==> src/rtl/stopwatch_display.sv <==
// stopwatch_display: MM:SS stopwatch / countdown timer with a 4-digit
// multiplexed 7-segment driver. It has run/pause control, up/down counting,
// BCD preset load, lap freeze and countdown expiry.
module stopwatch_display #(
  parameter int CLK_HZ         = 100_000_000,
  parameter int TICK_HZ        = 1,
  parameter int SCAN_HZ        = 1000,
  parameter bit SEG_ACTIVE_LOW = 1'b1,
  parameter bit AN_ACTIVE_LOW  = 1'b1,
  parameter bit BLANK_LZ       = 1'b1
) (
  input  logic        clk,
  input  logic        rst,
  input  logic        start_stop,
  input  logic        clear,
  input  logic        load,
  input  logic        lap,
  input  logic        mode,
  input  logic [15:0] preset,
  output logic [15:0] count_bcd,
  output logic        running,
  output logic        expired,
  output logic        lap_active,
  output logic [7:0]  seg,
  output logic [3:0]  anode
);

  localparam int TICK_DIV = CLK_HZ / TICK_HZ;
  localparam int SCAN_DIV = CLK_HZ / SCAN_HZ;
  localparam int PW       = $clog2(TICK_DIV);
  localparam int SW       = $clog2(SCAN_DIV);
  localparam logic [PW-1:0] PRESC_MAX = PW'(TICK_DIV - 1);
  localparam logic [SW-1:0] SCAN_MAX  = SW'(SCAN_DIV - 1);

  typedef enum logic [1:0] {S_IDLE, S_RUN, S_PAUSE, S_EXP} state_t;

  state_t        r_state, w_state_nx;
  logic [15:0]   r_cnt, w_cnt_nx;
  logic [15:0]   r_lapv, w_lapv_nx;
  logic          r_lap, w_lap_nx;
  logic [PW-1:0] r_presc, w_presc_nx;
  logic [SW-1:0] r_scan_cnt;
  logic [1:0]    r_digit;
  logic [7:0]    r_seg;
  logic [3:0]    r_an;
  logic          w_tick, w_expire, w_preset_ok;
  logic [15:0]   w_disp;
  logic [3:0]    w_nib;
  logic [6:0]    w_dec;
  logic [7:0]    w_seg_raw;
  logic [3:0]    w_an_raw;

  // BCD +1 with carry through 9/5/9/5; 59:59 rolls over to 00:00.
  function automatic logic [15:0] bcd_inc(input logic [15:0] v);
    logic [15:0] r;
    r = v;
    if (v[3:0] != 4'd9) r[3:0] = v[3:0] + 4'd1;
    else begin
      r[3:0] = 4'd0;
      if (v[7:4] != 4'd5) r[7:4] = v[7:4] + 4'd1;
      else begin
        r[7:4] = 4'd0;
        if (v[11:8] != 4'd9) r[11:8] = v[11:8] + 4'd1;
        else begin
          r[11:8]  = 4'd0;
          r[15:12] = (v[15:12] == 4'd5) ? 4'd0 : v[15:12] + 4'd1;
        end
      end
    end
    return r;
  endfunction

  // BCD -1 with borrow; the caller never passes 00:00.
  function automatic logic [15:0] bcd_dec(input logic [15:0] v);
    logic [15:0] r;
    r = v;
    if (v[3:0] != 4'd0) r[3:0] = v[3:0] - 4'd1;
    else begin
      r[3:0] = 4'd9;
      if (v[7:4] != 4'd0) r[7:4] = v[7:4] - 4'd1;
      else begin
        r[7:4] = 4'd5;
        if (v[11:8] != 4'd0) r[11:8] = v[11:8] - 4'd1;
        else begin
          r[11:8]  = 4'd9;
          r[15:12] = v[15:12] - 4'd1;
        end
      end
    end
    return r;
  endfunction

  assign w_preset_ok = (preset[3:0] <= 4'd9) && (preset[7:4] <= 4'd5) &&
                       (preset[11:8] <= 4'd9) && (preset[15:12] <= 4'd5);
  assign w_tick      = (r_state == S_RUN) && (r_presc == PRESC_MAX);

  // State register.
  always_ff @(posedge clk or posedge rst) begin
    if (rst) r_state <= S_IDLE;
    else     r_state <= w_state_nx;
  end

  // Next state and datapath: the tick is applied first, then the
  // highest-priority control pulse (clear > load > start_stop > lap).
  always_comb begin
    w_state_nx = r_state;
    w_cnt_nx   = r_cnt;
    w_presc_nx = r_presc;
    w_lap_nx   = r_lap;
    w_lapv_nx  = r_lapv;
    w_expire   = 1'b0;
    if (r_state == S_RUN) w_presc_nx = w_tick ? '0 : r_presc + 1'b1;
    if (w_tick) begin
      if (!mode) w_cnt_nx = bcd_inc(r_cnt);
      else if (r_cnt != 16'h0000) begin
        w_cnt_nx = bcd_dec(r_cnt);
        if (r_cnt == 16'h0001) begin
          w_state_nx = S_EXP;
          w_expire   = 1'b1;
        end
      end
    end
    if (clear) begin
      w_state_nx = S_IDLE;
      w_cnt_nx   = 16'h0000;
      w_lap_nx   = 1'b0;
      w_presc_nx = '0;
    end else if (load && (r_state == S_IDLE || r_state == S_PAUSE)) begin
      if (w_preset_ok) w_cnt_nx = preset;
    end else if (start_stop) begin
      case (r_state)
        S_IDLE:  if (!(mode && r_cnt == 16'h0000)) begin
                   w_state_nx = S_RUN;
                   w_presc_nx = '0;
                 end
        // An expiring tick wins over a coincident pause request.
        S_RUN:   if (!w_expire) w_state_nx = S_PAUSE;
        S_PAUSE: w_state_nx = S_RUN;
        default: w_state_nx = S_IDLE;
      endcase
    end else if (lap && r_state == S_RUN) begin
      w_lap_nx = ~r_lap;
      if (!r_lap) w_lapv_nx = r_cnt;
    end
  end

  // Count, prescaler and lap registers.
  always_ff @(posedge clk or posedge rst) begin
    if (rst) begin
      r_cnt   <= 16'h0000;
      r_presc <= '0;
      r_lap   <= 1'b0;
      r_lapv  <= 16'h0000;
    end else begin
      r_cnt   <= w_cnt_nx;
      r_presc <= w_presc_nx;
      r_lap   <= w_lap_nx;
      r_lapv  <= w_lapv_nx;
    end
  end

  // Scan timer: digit walks 3,2,1,0 and wraps, one step per SCAN_DIV cycles.
  always_ff @(posedge clk or posedge rst) begin
    if (rst) begin
      r_scan_cnt <= '0;
      r_digit    <= 2'd3;
    end else if (r_scan_cnt == SCAN_MAX) begin
      r_scan_cnt <= '0;
      r_digit    <= r_digit - 2'd1;
    end else begin
      r_scan_cnt <= r_scan_cnt + 1'b1;
    end
  end

  assign w_disp = r_lap ? r_lapv : r_cnt;

  // Select the nibble for the scanned digit and decode it (active-high A..G).
  always_comb begin
    w_nib = 4'd0;
    case (r_digit)
      2'd0: w_nib = w_disp[3:0];
      2'd1: w_nib = w_disp[7:4];
      2'd2: w_nib = w_disp[11:8];
      2'd3: w_nib = w_disp[15:12];
    endcase
    w_dec = 7'h00;
    case (w_nib)
      4'd0: w_dec = 7'h3F;
      4'd1: w_dec = 7'h06;
      4'd2: w_dec = 7'h5B;
      4'd3: w_dec = 7'h4F;
      4'd4: w_dec = 7'h66;
      4'd5: w_dec = 7'h6D;
      4'd6: w_dec = 7'h7D;
      4'd7: w_dec = 7'h07;
      4'd8: w_dec = 7'h7F;
      4'd9: w_dec = 7'h6F;
      default: w_dec = 7'h00;
    endcase
    // The DP after the minutes-units digit is the MM.SS separator.
    w_seg_raw = {(r_digit == 2'd2), w_dec};
    if (BLANK_LZ && r_digit == 2'd3 && w_nib == 4'd0) w_seg_raw = 8'h00;
    w_an_raw = 4'b0001 << r_digit;
  end

  // Output registers with the board polarity applied.
  always_ff @(posedge clk or posedge rst) begin
    if (rst) begin
      r_seg <= SEG_ACTIVE_LOW ? 8'hFF : 8'h00;
      r_an  <= AN_ACTIVE_LOW ? 4'hF : 4'h0;
    end else begin
      r_seg <= SEG_ACTIVE_LOW ? ~w_seg_raw : w_seg_raw;
      r_an  <= AN_ACTIVE_LOW ? ~w_an_raw : w_an_raw;
    end
  end

  assign count_bcd  = r_cnt;
  assign running    = (r_state == S_RUN);
  assign expired    = (r_state == S_EXP);
  assign lap_active = r_lap;
  assign seg        = r_seg;
  assign anode      = r_an;

endmodule

==> config.mk <==
export PLATFORM = ihp-sg13g2
export DESIGN_NAME = stopwatch_display
export DESIGN_NICKNAME = d
export VERILOG_FILES = /design/src/rtl/stopwatch_display.sv
export SDC_FILE = /design/constraint.sdc
export NUM_CORES = 1
export LEC_CHECK = 0
export BUFFER_PORTS_ARGS = -buffer_cell sg13g2_buf_2
export CELL_PAD_IN_SITES_DETAIL_PLACEMENT = 1
export CELL_PAD_IN_SITES_GLOBAL_PLACEMENT = 1
export CORE_MARGIN = 24
export CORE_UTILIZATION = 40
export DETAILED_ROUTE_END_ITERATION = 12
export PLACE_DENSITY = 0.7
export RECOVER_POWER = 100
export SLEW_MARGIN = 20
export SYNTH_ARGS = -nofsm -noshare
export SYNTH_HDL_FRONTEND = slang
export SYNTH_SLANG_ARGS = --single-unit
==> constraint.sdc <==
create_clock -name clk -period 2.64 [get_ports clk]
set_input_delay 0.132 -clock clk [delete_from_list [all_inputs] [get_ports clk]]
set_output_delay 0.132 -clock clk [all_outputs]
set_load 0.05 [all_outputs]
# ---- Yosys cells after proc, flatten, opt, wreduce, memory -nomap -nowiden
# Memories as Yosys holds them, arrays and structs flattened.
# Cells that the tools add are included.
# Widths: inputs -> output; s select.
dict set report classes {
  add_sub_neg 11
  n_mul 0
  n_div 0
  magnitude_cmp 4
  eq_ne 15
  shift 1
  muxes 48
  bitwise 6
  reduce_logical 20
}
# operator n
set ops {}
lappend ops {{$mux 27} 7}
lappend ops {{$mux 16} 7}
lappend ops {{$mux 4} 9}
lappend ops {{$add 27x1->27 const B} 1}
lappend ops {{$eq 27x27->1 const B} 1}
lappend ops {{$mux 12} 2}
lappend ops {{$mux 8} 3}
lappend ops {{$mux 2} 9}
lappend ops {{$add 17x1->17 const B} 1}
lappend ops {{$eq 17x17->1 const B} 1}
lappend ops {{$mux 17} 1}
lappend ops {{$add 4x1->4 const B} 4}
lappend ops {{$eq 16x1->1 const B} 1}
lappend ops {{$logic_not 16->1} 1}
lappend ops {{$pmux 4 s4} 1}
lappend ops {{$reduce_bool 16->1} 1}
lappend ops {{$sub 4x1->4 const B} 4}
lappend ops {{$reduce_bool 4->1} 3}
lappend ops {{$eq 2x2->1 const B} 4}
lappend ops {{$le 4x3->1 const B} 2}
lappend ops {{$le 4x4->1 const B} 2}
lappend ops {{$logic_and 1x1->1} 8}
lappend ops {{$mux 1} 8}
lappend ops {{$ne 4x4->1 const B} 2}
lappend ops {{17 further kinds} 22}
dict set report totals {
  ff_bits 93
  latchBits 0
  mem_bits_rw 0
  romBits 112
  in_bits 23
  output_inout_bits 31
  memories 1
}
# memory words word_bits read_ports rd_clocked_by_memory_dff wr line_no
set memory_table {}
lappend memory_table {{(name not given)} 16 7 1 0 0 187} ;# case (w_nib)

# ---- Longest topological paths before layout
# Gate-level depths: netlist of the first run.
dict set report logic_depth {
  word_depth 10
  mapped_depth 10
  ltp_nobuf 7
}

# ---- Worst setup path before layout of the first run
# Ideal clock, no wire load.
dict set report synth_timing {
  path_kind {register to register}
  start {register r_cnt[3], in the netlist count_bcd[3]}
  end {register r_presc[20]}
  setup_time_ps 120
  arrival_ps 1480
  path_slack_ps 1040
  path_stages_with_launch 11
  path_buffers 4
  period_less_slack_ps 1600
  path_cell_list {dfrbpq_1 -> buf_8 -> nor4_2 -> and4_1 -> buf_8 -> nand2b_2 -> a21o_1 -> buf_4 -> nand2b_2 -> buf_8 -> nor2_2}
}
dict set report synth_via {
  elab_chain_cells 7
}
# item line_no
set synth_lines {}
lappend synth_lines {{from (decl)} 38} ;# logic [15:0] r_cnt, w_cnt_nx;
lappend synth_lines {{from (signal assigned)} 155} ;# r_cnt <= w_cnt_nx;
lappend synth_lines {{$logic_not 16->1} 132} ;# S_IDLE: if (!(mode && r_cnt == 16'h0000)) begin
lappend synth_lines {{$logic_and 1x1->1} 132}
lappend synth_lines {{$mux 27} 132}
lappend synth_lines {{$mux 27} 131} ;# case (r_state)
lappend synth_lines {{$mux 27} 130} ;# end else if (start_stop) begin
lappend synth_lines {{$mux 27} 128} ;# end else if (load && (r_state == S_IDLE || r_state == S_PAUSE)) begin
lappend synth_lines {{$mux 27} 123} ;# if (clear) begin
lappend synth_lines {{named net w_presc_nx[20]} 41} ;# logic [PW-1:0] r_presc, w_presc_nx;
lappend synth_lines {{to (signal assigned)} 156} ;# r_presc <= w_presc_nx;
lappend synth_lines {{to (decl)} 41}
# The timed path passes the listed nets, and every way through them passes these cells.
# A chain may end at the register's enable or synchronous reset.

# ---- Final worst setup path of the first run
dict set report layout_timing {
  start {register r_cnt[5], in the netlist count_bcd[5]}
  end {register r_presc[26]}
}
# Same word-level chain as after synthesis.

==> impl_metrics.py, run 1 <==
metrics = {
    "sta": {
        "finClkSkew_ps": 3.19,
        "hold_viol": 0,
        "grt_setup_unrepaired": "no",
        "period_needed_ps": 2010,
        "finalSetupViolCount": 0,
        "worst_slew_pin_slew_ps": 504,
        "final.period_utilization_pct": 76.1,
        "setup_slack_ps": 632,
        "maxSlewHeadroom_pct": 79.9,
        "timing.setup.tns_ps": 0,
        "number_of_max_fanout_violations_in_the_final_report": 1,
        "timing.fmax_mhz": 498,
        "drv_slew": 0,
    },
    "logic_synthesis": {
        "synthCells": 627,
        "postSynthRegisterBits": 92,
        "synth_compound_gate_area_share_pct": 10.5,
        "synth.cells.most_frequent": "dfrbpq_1 (92), nand2_1 (55), o21ai_1 (52), nor2_1 (49), inv_1 (35)",
        "syn_nets": 650,
        "synth.area.mux_share_pct": 5.16,
        "synth.yosys.seq_area_share_pct": 45.0,
        "yosys_warnings": 1,
        "synth_comb_area_leader": "simple AND/OR/NAND/NOR gates",
        "post-synth-top-count-cell": "dfrbpq_1",
        "post_synth.cell_area_avg_um2": 16.0,
        "synth_top_cells_by_area": "dfrbpq_1 (45%), o21ai_1 (4.7%), nand2_1 (4.0%), nor2_1 (3.5%), xnor2_1 (3.3%)",
        "yosysTopAreaCellShare_pct": 45.0,
        "yosys.cell_types.count": 35,
        "synthDominantAreaCellType": "dfrbpq_1",
        "synth-main-ff-cell": "dfrbpq_1",
        "share_of_the_synthesized_netlist_area_taken_by_xor_and_xnor_gates_pct": 6.08,
        "synthSimpleGateAreaFrac_pct": 26.4,
        "post_synth_design_cell_area_um2": 10000,
    },
    "place": {
        "place_hpwl_mm": 17.5,
        "routabilityCongestion": 0.528,
        "numPortBuffers": 53,
        "post-place-ws_ps": 738,
    },
    "global_route": {
        "gr-usage-metal3_pct": 11.4,
        "grt_start_max_net_pins": 17,
        "grt_first_pass_wirelength_mm": 34.4,
        "fraction_of_metal2_tracks_used_by_global_routing_pct": 17.4,
        "antenna_found_initial": 0,
        "grt_remaining_overflow": 0,
        "global_route.usage.metal4_pct": 0.282,
        "gr-max-usage-layer": "Metal2",
        "number_of_global_route_vias_before_repair": 5020,
        "track_usage_pct": 7.09,
    },
    "die": {
        "floorplan.initialDensity_pct": 41.0,
        "floorplan.io_pins": 54,
        "coreArea_um2": 24500,
        "die-width_um": 206,
        "die_area_um2": 42600,
        "nWellTaps": 0,
        "placement_rows": 41,
        "die_height_um": 206,
    },
    "critical_path": {
        "cp_data_arrival_time_ps": 2180,
        "reg2reg_depth": 8,
        "critPathMaxFanout": 8,
        "regToRegStartpoint": "count_bcd[5]",
        "timing.critical_path.from_type": "register",
        "worstSetupPathType": "reg -> reg",
        "timing.rr.end": "r_presc[26]",
        "reg2reg_setup_slack_ps": 630,
        "critical_path_required_ps": 2810,
        "worst_setup_path_startpoint": "count_bcd[5]",
        "worst_setup_path_endpoint": "r_presc[26]",
        "worstSetupEndpointType": "register",
    },
    "route": {
        "drt-total-wl_mm": 21.9,
        "avgRoutedWirePerCell_um": 31.2,
        "drt_iter0_markers": 240,
        "post-route-drc-count": 0,
        "drt-vias-per-instance": 6.72,
        "drt_first_pass_iters": 4,
        "ant_nets_after_route": 0,
        "vias": 4721,
    },
    "clock_tree": {
        "post-cts-setup-buffers": 0,
        "num_cts_buffers": 17,
        "clkTransAtPathRegs_ps": 30,
        "clk_latency_ps": 300,
        "cts_htree_levels": 4,
        "cts_buffer_depth": 2,
        "post_cts_resize_count": 0,
        "cts_root_buf": "buf_8",
        "tritoncts": "built",
        "cts_sinks": 92,
    },
    "hold_path": {
        "timing.hold.worst.class": "in -> reg",
    },
    "flow_run": {
        "cap_violations": 0,
    },
    "power": {
        "peakVddDrop_uv": 7220,
        "power_density_nw_per_um2": 309,
        "finalPower_w": 0.00341,
        "p_leak_nw": 829,
    },
    "status": {
        "status": "finished with violations",
        "failed_checks": "fanout limit",
    },
    "cells_and_area": {
        "drive_above_1_share_pct": 7.11,
        "design.final.nets": 724,
        "layout-area-overhead-vs-synth_pct": 10.2,
        "antennaDiodeCount": 0,
    },
}
[logic make-up (layout without fill, tap and decap cells)]
group                  Yosys count  in the layout
multiplexers                    23             23
AND/OR/NAND/NOR                280            280
flip-flops                      92             92
buffers and inverters           83            159
AO/OA/AOI/OAI                  107            107
XOR/XNOR                        42             42
[critical path: stages (launching register included)]
cell      delay [ps]
dfrbpq_1         190
buf_1            140
nor4_2           350
and4_1           380
nand2b_1         170
a21o_1           160
nand2b_1         200
buf_1            210
nor2_1            90
[placed cells by master (no fill, tap or decap), types with 12 or more instances in the layout]
cell type  instances
nor2b_1           12
xnor2_1           23
nor4_1            22
a21oi_1           27
nor2_1            54
a22oi_1           16
nand2_1           55
nand4_1           16
and2_1            15
o21ai_1           52
buf_16            16
mux2_1            18
dfrbpq_1          92
nand3_1           26
buf_1             80
nand2b_1          15
buf_2             22
xor2_1            19
inv_1             39
nor3_1            17
[sequential cells by signal, indices dropped and copies added (netlist names)]
register	cells
anode	3
count_bcd	16
lap_active	1
r_digit	2
r_lapv	16
r_presc	27
r_scan_cnt	17
r_state	2
seg	8
[what timing repair did]
action	in CTS	in global routing
endpoints found under the setup margin	0	0
hold endpoints to repair	0	1
hold buffers	0	1
[per-stage QoR]
stage                     util (%)  instances  hold slack (ps)  cell area, um^2
final                         45.1        703             15.6            11000
after global routing          45.1        703             2.73            11000
after CTS                     45.5        702             3.43            11100
after detailed placement      42.3        681              280            10400
after global placement        42.3        681              271            10400
after floorplan                  -        627              235            10000
[power breakdown]
| group | total [W] | switching (W) | internal [W] |
|---|---|---|---|
| logic | 0.000164 | 0.000111 | 0.0000538 |
| clock network | 0.00134 | 0.000428 | 0.000911 |
| registers | 0.00191 | 0.00000852 | 0.00190 |
[area by class of cell]
cell class	count	area, um^2
Clock buffer	17	749
Clock inverter	4	21.8
Fill cell	1705	13400
Inverter	35	191
Multi-Input combinational cell	452	4780
Sequential cell	92	4510
Timing Repair Buffer	103	797
[worst min path at each step]
stage                     cells after the start           end  startpoint  slack (ps)
after floorplan                               2  count_bcd[9]   preset[9]         240
after detailed placement                      2    r_lapv[13]  r_lapv[13]         280
after CTS                                     3  count_bcd[9]   preset[9]           3
after global routing                          3  count_bcd[9]   preset[9]           3
final                                         3  count_bcd[9]   preset[9]          20
after global placement                        2     r_lapv[4]   r_lapv[4]         270
[metal layers]
layer,vias to the layer above,wire length [um]
Metal5,-,0
Metal4,0,642
Metal3,91,9960
Metal2,2231,11300
Metal1,2399,-
Power figures use the tool's default switching activity.
==> run 2, diff against run 1 <==
Settings changed: ABC_AREA set to 1, PLACE_DENSITY 0.7 to 0.75.
Clock period 2.64 ns to 1.8 ns, I/O delays scaled along.
==> run 2 against run 1 <==
Non-clock buffer count increased by 29. Register-to-register slack got worse by 510 ps. Count of clock-buffer cells in the layout unchanged. Hold slack improved by 9.1 ps. First-iteration DRC count rose by 20%. Flip-flop and latch count unchanged. Combinational power rose by 140%. Area after synthesis decreased by 5.7%. The flow still finishes with violations (fanout limit).
==> impl_metrics.py, run 2 <==
metrics = {
    "clock_tree": {
        "num_cts_buffers": 17,
        "cts_htree_levels": 4,
        "cts_sinks": 92,
        "cts_buffer_depth": 2,
        "clk_latency_ps": 300,
        "cts_root_buf": "buf_8",
        "clkTransAtPathRegs_ps": 30,
        "tritoncts": "built",
    },
    "logic_synthesis": {
        "postSynthRegisterBits": 92,
        "post-synth-top-count-cell": "inv_1",
        "post_synth_design_cell_area_um2": 9450,
        "syn_nets": 700,
        "synthDominantAreaCellType": "dfrbpq_1",
        "yosys.cell_types.count": 30,
        "yosysTopAreaCellShare_pct": 47.7,
        "synth_top_cells_by_area": "dfrbpq_1 (48%), inv_1 (6.4%), nand2_1 (6.3%), nor2_1 (6.1%), a21oi_1 (5.0%)",
        "yosys_warnings": 1,
        "synth.cells.most_frequent": "inv_1 (111), dfrbpq_1 (92), nand2_1 (82), nor2_1 (79), a21oi_1 (52)",
        "post_synth.cell_area_avg_um2": 14.0,
        "synth-main-ff-cell": "dfrbpq_1",
        "synth.yosys.seq_area_share_pct": 47.7,
        "synthCells": 677,
    },
    "status": {
        "status": "finished with violations",
        "failed_checks": "fanout limit",
    },
    "route": {
        "drt_first_pass_iters": 4,
        "post-route-drc-count": 0,
        "ant_nets_after_route": 0,
        "drt_iter0_markers": 289,
        "drt-vias-per-instance": 6.29,
        "drt-total-wl_mm": 21.8,
        "avgRoutedWirePerCell_um": 26.8,
        "vias": 5115,
    },
    "cells_and_area": {
        "reg.largest.list": "r_presc: 27 flops, r_scan_cnt: 17 flops",
        "antennaDiodeCount": 0,
        "fillerInstances": 1684,
        "layout-area-overhead-vs-synth_pct": 19.0,
        "final_cell_mix": "inv_1 (115), buf_1 (97), dfrbpq_1 (91)",
        "registers.top_by_ff_count": "r_presc",
        "design.final.nets": 834,
        "largest_register_ffs": 27,
        "layout.cells.most_common": "inv_1",
        "drive_above_1_share_pct": 9.84,
        "layout.cells.non_filler": 813,
        "post-route-util_pct": 48.5,
    },
    "die": {
        "die-width_um": 202,
        "nWellTaps": 0,
        "die_area_um2": 40700,
        "floorplan.io_pins": 54,
        "coreArea_um2": 23200,
        "placement_rows": 40,
        "floorplan.initialDensity_pct": 40.7,
        "die_height_um": 202,
    },
    "power": {
        "internal_power_w": 0.00435,
        "p_leak_nw": 717,
        "power.share.sequential_pct": 55.1,
        "peakVddDrop_uv": 5310,
        "switching_power_w": 0.000926,
        "sw_frac_of_total_pct": 17.6,
        "pwr-share-clk_pct": 37.5,
        "power_density_nw_per_um2": 468,
        "combinationalPowerShare_pct": 7.4,
    },
    "sta": {
        "grt_setup_unrepaired": "yes",
        "timing.setup.tns_ps": 0,
        "number_of_max_fanout_violations_in_the_final_report": 1,
        "drv_slew": 0,
        "worst_slew_pin_slew_ps": 373,
        "finClkSkew_ps": 6.26,
        "hold_viol": 0,
        "period_needed_ps": 1680,
        "maxSlewHeadroom_pct": 85.1,
        "finalSetupViolCount": 0,
        "final.period_utilization_pct": 93.3,
        "timing.fmax_mhz": 595,
    },
    "place": {
        "placed_cells_incl_taps": 770,
        "place_hpwl_mm": 17.0,
        "numPortBuffers": 53,
        "routabilityCongestion": 0.533,
    },
    "global_route": {
        "grt_start_max_net_pins": 17,
        "grt_remaining_overflow": 0,
        "track_usage_pct": 7.05,
        "antenna_found_initial": 0,
        "grt_first_pass_wirelength_mm": 34.3,
        "number_of_global_route_vias_before_repair": 5182,
    },
    "critical_path": {
        "timing.critical_path.from_type": "register",
        "crit_path_top_delay_cell": "dfrbpq_1",
        "worstSetupPathType": "reg -> reg",
        "worstSetupEndpointType": "register",
        "critical_path_required_ps": 1980,
        "cp_data_arrival_time_ps": 1860,
        "timing.critical_path.slowest_cell_delay_ps": 220,
        "critPathMaxFanout": 5,
        "worstPathCellList": "nor2_2, nand2_2, nor2_2, nand3_1, nor3_2, nand4_1, buf_2, nor3_2, nand2_1, a21oi_1, and2_1",
    },
    "hold_path": {
        "timing.hold.worst.class": "in -> reg",
    },
    "flow_run": {
        "cap_violations": 0,
    },
}
==> run 2: cell count changes after synthesis, sizes merged, moves of 16 or more <==
cell / delta
inv: +80
nand2: +35
buf: -31
nor2: +29
nor3: +26
a21oi: +25
xor2: -18
nor4: -16
==> run 2: power groups by stage <==
stage | logic (W) | registers [W] | clock network (W)
after floorplan | 0.000222 | 0.00294 | 0
after global placement | 0.000353 | 0.00293 | 0
after detailed placement | 0.000363 | 0.00293 | 0
after CTS | 0.000377 | 0.00291 | 0.00201
after global routing | 0.000434 | 0.00291 | 0.00208
final | 0.000389 | 0.00291 | 0.00198
==> run 2: routing by layer <==
layer,up-vias,wire length (um),GRT usage (%)
Metal1,2579,-,-
Metal5,-,23,0
Metal3,135,8960,10.2
Metal2,2397,11900,18.6
Metal4,4,949,0.350
==> run 2: final timing paths <==
| path | depth (start not counted) | startpoint | slack, ps | to |
|---|---|---|---|---|
| min in group asynchronous | 2 | rst | 160 | r_scan_cnt[1] |
| setup reg to reg | 11 | r_state[1] | 120 | r_presc[25] |
| hold reg to reg | 1 | r_scan_cnt[0] | 280 | r_scan_cnt[0] |
| setup / recovery | 11 | r_state[1] | 120 | r_presc[25] |
| hold / removal | 3 | preset[0] | 20 | count_bcd[0] |
| max in group asynchronous | 4 | rst | 1070 | count_bcd[3] |
==> run 2: through the flow <==
stage | setup slack, ps | hold WS, ps | cell area (um^2) | total power, W
finish | 120 | 24.6 | 11300 | 0.00527
global route | -23.6 | 10.4 | 11300 | 0.00543
CTS | 21.7 | 5.12 | 11200 | 0.00529
detailed placement | 53.9 | 246 | 10200 | 0.00329
global placement | 145 | 242 | 10200 | 0.00328
floorplan | 90.0 | 143 | 9460 | 0.00316
==> run 2: final cells by class <==
type | count | area [um^2] | area share [%]
flip-flops and latches | 92 | 4510 | 40.1
multi-input cells | 453 | 4220 | 37.5
repair buffers | 132 | 1100 | 9.79
clock buffers | 17 | 749 | 6.66
inverters | 115 | 651 | 5.79
clock inverters | 4 | 21.8 | 0.193
==> run 2: logic make-up (layout without fill, tap and decap cells) <==
kind of cell | Yosys count | in the layout | synth area share, %
compound gates | 120 | 120 | 12.0
xor+xnor | 12 | 12 | 1.84
buf+inv | 132 | 268 | 8.18
flops | 92 | 92 | 47.7
mux | 9 | 9 | 1.73
simple gates | 312 | 312 | 28.6
==> run 2: critical path: cells and delay by family (launching register included) <==
family	cells	cell delay, ps
simple gates	9	1090
compound gates	1	100
flops	1	220
buf+inv	1	140
==> run 2: timing repair <==
item                                    in CTS  in global routing
gates resized for setup                      0                 10
setup buffers                                0                 13
hold buffers                                 9                  0
endpoints found under the setup margin       0                 32
endpoints found under the hold margin        8                  0
==> run 3, diff against run 2 <==
Settings changed: PLACE_DENSITY 0.75 to not set, PLACE_DENSITY_LB_ADDON set to 0.15, SLEW_MARGIN 20 to 10.
==> run 3 against run 2 <==
The flow still finishes with violations (fanout limit). Sequential power is essentially flat. Global-route usage grew 0.12 points. Via count shrank 1.5%. First-iteration DRC count down 13%. Cell area is 0.79% higher. Sequential share of layout area shrank 0.31 points. Hold slack got worse by 1.6 ps. Critical path depth increased by 4. Wire length fell by 0.51%. Clock power barely moved. Clock skew increased by 3.5 ps. Maximum frequency fell by 0.82%. Highest routed layer is now Metal4.
==> impl_metrics.py, run 3 (synthesis results as in run 2) <==
metrics = {
    "power": {
        "switching_power_w": 0.000918,
        "peakVddDrop_uv": 14300,
        "power_density_nw_per_um2": 464,
        "p_leak_nw": 714,
        "power.share.sequential_pct": 55.2,
        "sw_frac_of_total_pct": 17.4,
        "pwr-share-clk_pct": 37.3,
        "finalPower_w": 0.00527,
        "internal_power_w": 0.00435,
        "combinationalPowerShare_pct": 7.5,
    },
    "critical_path": {
        "worst_setup_path_startpoint": "count_bcd[1]",
        "worst-path-buf-inv": 2,
        "reg2reg_setup_slack_ps": 110,
        "critPathMaxFanout": 8,
        "worstSetupPathType": "reg -> reg",
        "critical_path_required_ps": 1970,
        "timing.critical_path.slowest_cell_delay_ps": 180,
        "crit_path_top_delay_cell": "dfrbpq_1",
        "worst_setup_path_endpoint": "r_presc[15]",
        "worstPathCellList": "nor3_2, nand2_2, nor2_2, nand2_2, nor2_2, nand2_2, nor2_2, nand2_1, and2_1, nand2_1, nand2_2, nor2_2, inv_4, buf_1, a21oi_1",
        "cp_data_arrival_time_ps": 1860,
        "timing.critical_path.from_type": "register",
        "reg2reg_depth": 15,
        "critical_path.top_delay_family": "simple AND/OR/NAND/NOR gates",
        "path_depth": 15,
        "regToRegStartpoint": "count_bcd[1]",
        "worstSetupEndpointType": "register",
        "timing.rr.end": "r_presc[15]",
    },
    "sta": {
        "worst_hold_slack_ps": 23.0,
        "period_needed_ps": 1690,
        "worst_slew_pin_slew_ps": 312,
        "number_of_max_fanout_violations_in_the_final_report": 1,
        "timing.setup.tns_ps": 0,
        "final.period_utilization_pct": 94.1,
        "drv_slew": 0,
        "maxSlewHeadroom_pct": 87.6,
        "timing.fmax_mhz": 590,
        "finalSetupViolCount": 0,
        "finClkSkew_ps": 9.79,
        "hold_viol": 0,
    },
    "route": {
        "ant_nets_after_route": 0,
        "vias": 5040,
        "drt-vias-per-instance": 6.13,
        "drt_first_pass_iters": 4,
        "drt-total-wl_mm": 21.7,
        "post-route-drc-count": 0,
        "avgRoutedWirePerCell_um": 26.4,
        "drt_iter0_markers": 251,
    },
    "die": {
        "die_area_um2": 40700,
        "die_height_um": 202,
        "coreArea_um2": 23200,
        "die-width_um": 202,
        "nWellTaps": 0,
        "floorplan.io_pins": 54,
        "floorplan.initialDensity_pct": 40.7,
        "placement_rows": 40,
    },
    "status": {
        "status": "finished with violations",
        "failed_checks": "fanout limit",
    },
    "global_route": {
        "antenna_found_initial": 0,
        "grt_remaining_overflow": 0,
        "number_of_global_route_vias_before_repair": 5312,
        "grt_start_max_net_pins": 17,
        "grt_first_pass_wirelength_mm": 34.8,
        "track_usage_pct": 7.17,
    },
    "clock_tree": {
        "cts_sinks": 92,
        "num_cts_buffers": 17,
        "clkTransAtPathRegs_ps": 30,
        "cts_htree_levels": 4,
        "cts_buffer_depth": 2,
        "cts_root_buf": "buf_8",
        "clk_latency_ps": 300,
        "tritoncts": "built",
    },
    "hold_path": {
        "min_from": "preset[8]",
        "timing.hold.worst.class": "in -> reg",
    },
    "cells_and_area": {
        "final_cell_mix": "inv_1 (114), buf_1 (98), dfrbpq_1 (91)",
        "design.final.nets": 843,
        "layout.cells.most_common": "inv_1",
        "post-route-cell-area_um2": 11300,
        "antennaDiodeCount": 0,
        "reg.largest.list": "r_presc: 27 flops, r_scan_cnt: 17 flops",
        "largest_register_ffs": 27,
        "layout-area-overhead-vs-synth_pct": 20.0,
        "drive_above_1_share_pct": 10.6,
        "registers.top_by_ff_count": "r_presc",
    },
    "place": {
        "numPortBuffers": 53,
        "routabilityCongestion": 0.529,
        "postPlaceCellArea_um2": 10300,
        "place_hpwl_mm": 17.1,
    },
    "flow_run": {
        "cap_violations": 0,
    },
}
## run 3: cell count changes in the layout (fill, tap and decap cells not counted), moves of 2 or more
cell / previous run / this run
buf_2: 25 / 31
dlygate4sd3_1: 9 / 12
nor2_1: 79 / 77
nor2_2: 10 / 12
nor3_1: 35 / 37
nor3_2: 9 / 7
## run 3: stage by stage
step	instances	worst slack, ps	util [%]
detailed placement	774	-8.91	44.2
global placement	774	52.0	44.2
CTS	805	44.3	48.3
finish	822	106	48.8
floorplan	677	90.0	-
global route	822	-56.3	48.8
## run 3: worst min path at each step
stage | end | slack [ps] | cells past startpoint
after CTS | count_bcd[11] | 0.4 | 3
after global placement | r_state[1] | 240 | 2
after global routing | count_bcd[8] | 9 | 3
after detailed placement | r_state[1] | 240 | 2
final | count_bcd[8] | 20 | 3
after floorplan | r_state[1] | 140 | 1
## run 3: worst register-to-register path, stage delays in order, from the launching register on
cell and delay, ps:
dfrbpq_1 180, nor3_2 120, nand2_2 90, nor2_2 100
nand2_2 100, nor2_2 120, nand2_2 100, nor2_2 90
nand2_1 70, and2_1 100, nand2_1 40, nand2_2 60
nor2_2 130, inv_4 80, buf_1 90, a21oi_1 80
## run 3: power by group through the flow
stage	Sequential [W]	Combinational (W)	Clock, W
floorplan	0.00294	0.000222	0
global placement	0.00293	0.000354	0
global route	0.00291	0.000438	0.00207
finish	0.00291	0.000395	0.00197
CTS	0.00291	0.000381	0.00200
detailed placement	0.00293	0.000363	0
## run 3: area by class of cell
class / instances / area, um^2
clock inverter: 4 / 21.8
clock buffer: 17 / 749
timing repair buffer: 141 / 1190
fill: 1674 / 11900
inverter: 115 / 657
multi-input combinational: 453 / 4220
sequential: 92 / 4510
## run 3: what timing repair did
item / CTS / global route
hold endpoints to repair: 9 / 2
pin swaps: 0 / 10
hold buffers: 10 / 2
endpoints found under the setup margin: 2 / 40
setup buffers: 0 / 15
resized for setup: 1 / 17
## run 3: per-layer routing
layer | track usage (%) | up-vias | wire, um
Metal1 | - | 2591 | -
Metal4 | 0.0956 | 0 | 582
Metal5 | 0 | - | 0
Metal3 | 10.7 | 98 | 9120
Metal2 | 18.8 | 2351 | 12000
